**config.mk**
```make
export PLATFORM = ihp-sg13g2
export DESIGN_NAME = mem_arbiter
export DESIGN_NICKNAME = d
export VERILOG_FILES = /design/src/rtl/mem_arbiter.sv
export SDC_FILE = /design/constraint.sdc
export NUM_CORES = 1
export LEC_CHECK = 0
export ABC_CLOCK_PERIOD_IN_PS = 1900
export BUFFER_PORTS_ARGS = -buffer_cell sg13g2_buf_2
export CORE_ASPECT_RATIO = 0.75
export CORE_MARGIN = 20
export CORE_UTILIZATION = 30
export CTS_CLUSTER_SIZE = 7
export DETAILED_ROUTE_END_ITERATION = 7
export SYNTH_ARGS = -nofsm -noshare
export SYNTH_HDL_FRONTEND = slang
export SYNTH_SLANG_ARGS = --single-unit
```
**constraint.sdc**
```tcl
create_clock -name clk_i -period 1.9 [get_ports clk_i]
set_input_delay 0.19 -clock clk_i [delete_from_list [all_inputs] [get_ports clk_i]]
set_output_delay 0.19 -clock clk_i [all_outputs]
set_load 0.02 [all_outputs]
```
**src/rtl/mem_arbiter.sv**
```systemverilog
// Shared single-port memory arbiter between instruction fetch and MEM stage.
// MEM has fixed priority; one transaction in flight; all outputs except stall_o registered.
// Optional macro ARB_TIMEOUT_EN adds an ack timeout that aborts the access and pulses err_o.
module mem_arbiter #(
    parameter int unsigned ADDR_W  = 32,
    parameter int unsigned DATA_W  = 32,
    parameter int unsigned TIMEOUT = 255
) (
    input  logic              clk_i,
    input  logic              rst_i,
    input  logic              if_req_i,
    input  logic [ADDR_W-1:0] if_addr_i,
    output logic [DATA_W-1:0] if_data_o,
    output logic              if_ack_o,
    input  logic              mem_req_i,
    input  logic              mem_we_i,
    input  logic [ADDR_W-1:0] mem_addr_i,
    input  logic [DATA_W-1:0] mem_wdata_i,
    output logic [DATA_W-1:0] mem_rdata_o,
    output logic              mem_ack_o,
    output logic              ram_en_o,
    output logic              ram_we_o,
    output logic [ADDR_W-1:0] ram_addr_o,
    output logic [DATA_W-1:0] ram_wdata_o,
    input  logic [DATA_W-1:0] ram_rdata_i,
    input  logic              ram_ack_i,
    output logic              stall_o,
    output logic              err_o
);

    typedef enum logic [1:0] {IDLE, IF_ACC, MEM_ACC, DONE} state_t;

    state_t state_q, state_d;
    logic   grant_mem, grant_if, ack_hit, to_hit;
    logic   src_mem;

`ifdef ARB_TIMEOUT_EN
    localparam int unsigned CNT_W = $clog2(TIMEOUT + 1) > 0 ? $clog2(TIMEOUT + 1) : 1;
    logic [CNT_W-1:0] cnt_q;
    logic             to_reached;
    assign to_reached = (32'(cnt_q) + 32'd1) >= TIMEOUT;
`else
    logic unused_cfg;
    assign unused_cfg = ^{32'(TIMEOUT)};
`endif

    // Pipeline freeze while any request has not yet been acknowledged
    assign stall_o = (mem_req_i & ~mem_ack_o) | (if_req_i & ~if_ack_o);

    // State register
    always_ff @(posedge clk_i or negedge rst_i) begin
        if (!rst_i) state_q <= IDLE;
        else        state_q <= state_d;
    end

    // Next-state decode and transaction events
    always_comb begin
        state_d   = state_q;
        grant_mem = 1'b0;
        grant_if  = 1'b0;
        ack_hit   = 1'b0;
        to_hit    = 1'b0;
        case (state_q)
            IDLE: begin
                if (mem_req_i) begin
                    state_d   = MEM_ACC;
                    grant_mem = 1'b1;
                end else if (if_req_i) begin
                    state_d  = IF_ACC;
                    grant_if = 1'b1;
                end
            end
            IF_ACC, MEM_ACC: begin
                if (ram_ack_i) begin
                    state_d = DONE;
                    ack_hit = 1'b1;
                end
`ifdef ARB_TIMEOUT_EN
                else if (to_reached) begin
                    state_d = DONE;
                    to_hit  = 1'b1;
                end
`endif
            end
            DONE:    state_d = IDLE;
            default: state_d = IDLE;
        endcase
    end

`ifdef ARB_TIMEOUT_EN
    // Wait counter: cleared on grant, counts every access cycle
    always_ff @(posedge clk_i or negedge rst_i) begin
        if (!rst_i)                                       cnt_q <= '0;
        else if (grant_mem || grant_if)                   cnt_q <= '0;
        else if (state_q == IF_ACC || state_q == MEM_ACC) cnt_q <= cnt_q + CNT_W'(1);
    end

    // Abort pulse alongside the forced ack
    always_ff @(posedge clk_i or negedge rst_i) begin
        if (!rst_i) err_o <= 1'b0;
        else        err_o <= to_hit;
    end
`else
    assign err_o = 1'b0;
`endif

    // Command latch on grant, data capture and ack pulses on completion
    always_ff @(posedge clk_i or negedge rst_i) begin
        if (!rst_i) begin
            src_mem     <= 1'b0;
            ram_en_o    <= 1'b0;
            ram_we_o    <= 1'b0;
            ram_addr_o  <= '0;
            ram_wdata_o <= '0;
            if_data_o   <= '0;
            mem_rdata_o <= '0;
            if_ack_o    <= 1'b0;
            mem_ack_o   <= 1'b0;
        end else begin
            if_ack_o  <= 1'b0;
            mem_ack_o <= 1'b0;
            if (grant_mem) begin
                src_mem     <= 1'b1;
                ram_en_o    <= 1'b1;
                ram_we_o    <= mem_we_i;
                ram_addr_o  <= mem_addr_i;
                ram_wdata_o <= mem_wdata_i;
            end else if (grant_if) begin
                src_mem    <= 1'b0;
                ram_en_o   <= 1'b1;
                ram_we_o   <= 1'b0;
                ram_addr_o <= if_addr_i;
            end
            if (ack_hit || to_hit) begin
                ram_en_o <= 1'b0;
                ram_we_o <= 1'b0;
                if (src_mem) begin
                    mem_ack_o <= 1'b1;
                    // ram_we_o still holds the latched write enable here
                    if (!ram_we_o) mem_rdata_o <= ack_hit ? ram_rdata_i : '0;
                end else begin
                    if_ack_o  <= 1'b1;
                    if_data_o <= ack_hit ? ram_rdata_i : '0;
                end
            end
        end
    end

endmodule

```
==> results.ini <==
[timing]
setup_slack_ns=0.536
period_needed_ns=1.36
relSlewSlack_pct=82.9
drv_fanout=1
tns_ns=0
timing.final.crit_share_pct=71.8
finalSetupViolations=0
fmax_ghz=0.733
hold_viol=0
drv_slew=0
rsz0062_at_grt=no
tightest_slew_ns=0.429
fin_skew_ns=0.00741

[critical_path]
cp-start-kind=flop
critPathTopFamily=buffers and inverters
crit_start=state_q[0]
path_cells=xnor2_1 -> or3_2 -> buf_4 -> buf_1 -> mux2_1
regToRegSetupSlack_ns=0.54
worstSetupPathType=flop to flop
r2r_end=if_data_o[8]
cpPeakStageDelay_ns=0.24
setup.worst_path.end_class=flop
critical_path.slowest_cell=dfrbpq_1
crit_required_ns=2.14
r2r-start=state_q[0]
r2r_cells=5
path_buf_inv=2
worstPathMaxFanout=8
critical_path_arrival_ns=1.61

[synthesis]
avgSynthCellArea_um2=22.9
ys_types=26
synth_comb_area_leader=multiplexers
ys_ff_latch=135
ys_warn_count=1
synth_nets=594
synth_compound_area_share_pct=0.844
netlist_area_um2=10500
synth_xor_area_share_pct=0.138
synth.area.mux_share_pct=16.7
synth-seq-area-share_pct=62.8
synth-simple-area-share_pct=15.0
syn-instance-count=460

[floorplanning]
pin_count=268
dieArea_um2=51900
initial_core_util_pct=30.7
dieWidth_um=256
core_area_um2=34300
rows=42
die_y_um=202
nWellTaps=0

[cells_and_area]
fillCellCount=1984
multi_input_area_um2=3440
diodes=0
fin_area_um2=15200
seq_area_um2=6610
syn2layout_area_growth_pct=44.5
layout-drive-gt1-share_pct=38.4
nNetsFinal=983

[routing]
drt_iter0_markers=244
drc=0
wirelength_um=27900
viasPerCell=5.66
drtPass1Iterations=4
num_vias=4837
drtAntennaViolNets=0
avgRoutedWirePerCell_um=32.6

[global_route]
grt_max_degree=17
grt_pass1_vias=5274
antenna_found_initial=0
grt-ovfl-total=0
grt_usage_pct=6.85
grt_pass1_wl_um=40000

[power_and_ir_drop]
vdd_drop_max_mv=18.7
total_power_w=0.0139
p_leak_nw=1320
p_per_area_nw_per_um2=916

[clock_tree]
cts_tree=built
cts.sinks=135
clk_pin_slew_ns=0.02
numCtsBuffers=49
cts_buffer_depth=3
post_cts_resized=0
clk_latency_ns=0.36
htreeDepth=5
cts_root_buf=buf_8

[placement]
placed_area_um2=13100
place_hpwl_um=21600
place.gp.congestion=0.585
io_buffers=266
dp_worst_setup_slack_ns=0.474

[worst_hold_path]
min_from=ram_rdata_i[24]
hold_path_depth=2
hold_class=input pin to flop
whs_endpoint=mem_rdata_o[24]

[flow_run]
maxCapViolCount=0

[status]
status=finished, violations left
violations=fanout limit

==> area by class of cell <==
class	instances	area share (%)
Multi-Input combinational cell	280	22.6
Clock buffer	49	9.88
Tie cell	1	0.0477
Sequential cell	135	43.5
Timing Repair Buffer	377	23.6
Clock inverter	7	0.250
Inverter	5	0.179
==> flip-flops by register name, summed over array words and instances (netlist names) <==
name	count
ram_wdata_o	32
state_q	2
mem_rdata_o	32
ram_en_o	1
mem_ack_o	1
if_ack_o	1
src_mem	1
ram_addr_o	32
ram_we_o	1
if_data_o	32
==> per-layer routing <==
| metal | wire length [um] | up-vias | global-route usage (%) | part of all wire (%) |
|---|---|---|---|---|
| Metal1 | - | 2543 | - | - |
| Metal2 | 14900 | 2242 | 15.8 | 53 |
| Metal3 | 12700 | 52 | 11.9 | 46 |
| Metal4 | 257 | 0 | 0 | 0.92 |
| Metal5 | 0 | - | 0 | 0 |
==> worst max-delay path by stage <==
stage,end,slack (ns),depth (start not counted)
finish,if_data_o[8],0.54,5
global route,mem_rdata_o[12],0.38,4
CTS,mem_rdata_o[8],0.48,4
detailed placement,mem_rdata_o[17],0.47,4
global placement,mem_rdata_o[5],0.53,4
floorplan,mem_rdata_o[0],0.82,5
==> synth_stat cells, drive strengths merged <==
cell type	n	area share, %
a21oi	1	0.086
a221oi	1	0.14
a22oi	1	0.10
and2	1	0.086
buf	39	4.2
dfrbpq	135	63
inv	5	0.26
mux2	97	17
nand2	66	4.5
nand2b	3	0.26
nand3	32	2.8
nand4	62	6.4
nor2	3	0.24
nor3	4	0.41
o21ai	6	0.52
or2	1	0.10
or3	1	0.14
tielo	1	0.069
xnor2	1	0.14
==> cells by family after synthesis <==
group / after synthesis
xor gates and xnor gates: 1
buffers and inverters: 44
and+or+nand+nor: 173
other: 1
muxes: 97
DFF: 135
AOI/OAI and AO/OA: 9
==> through the flow <==
step	std cells	hold WS [ns]	util, %
CTS	835	0.000404	43.5
global route	854	0.0000435	44.4
floorplan	460	0.275	-
finish	854	0.0268	44.4
detailed placement	761	0.290	38.1
global placement	761	0.290	38.1
==> power by group <==
| part | internal, W | switching (W) |
|---|---|---|
| Combinational | 0.00194 | 0.00210 |
| Sequential | 0.00584 | 0.000543 |
| Clock | 0.00250 | 0.00102 |
==> cells in the final DEF (no fill, tap or decap) <==
master	n
nor2_1	2
buf_16	16
inv_1	12
nand2b_1	3
mux2_1	95
nor3_2	1
a22oi_1	1
dfrbpq_1	135
buf_2	271
nand3_1	32
or3_2	1
xnor2_1	1
nor2_2	1
nor3_1	3
buf_1	67
mux2_2	2
nand4_1	62
nand2_1	66
or2_2	1
dlygate4sd3_1	37
buf_8	34
o21ai_1	6
a221oi_1	1
and2_1	1
a21oi_1	1
buf_4	1
tielo	1
==> what timing repair did <==
item                                    4_1_cts  5_1_grt
endpoints found under the hold margin        18       21
endpoints found under the setup margin        0        0
setup buffers                                 0        0
hold buffers                                 18       19
Note: power is estimated with default switching activity, not from simulation.
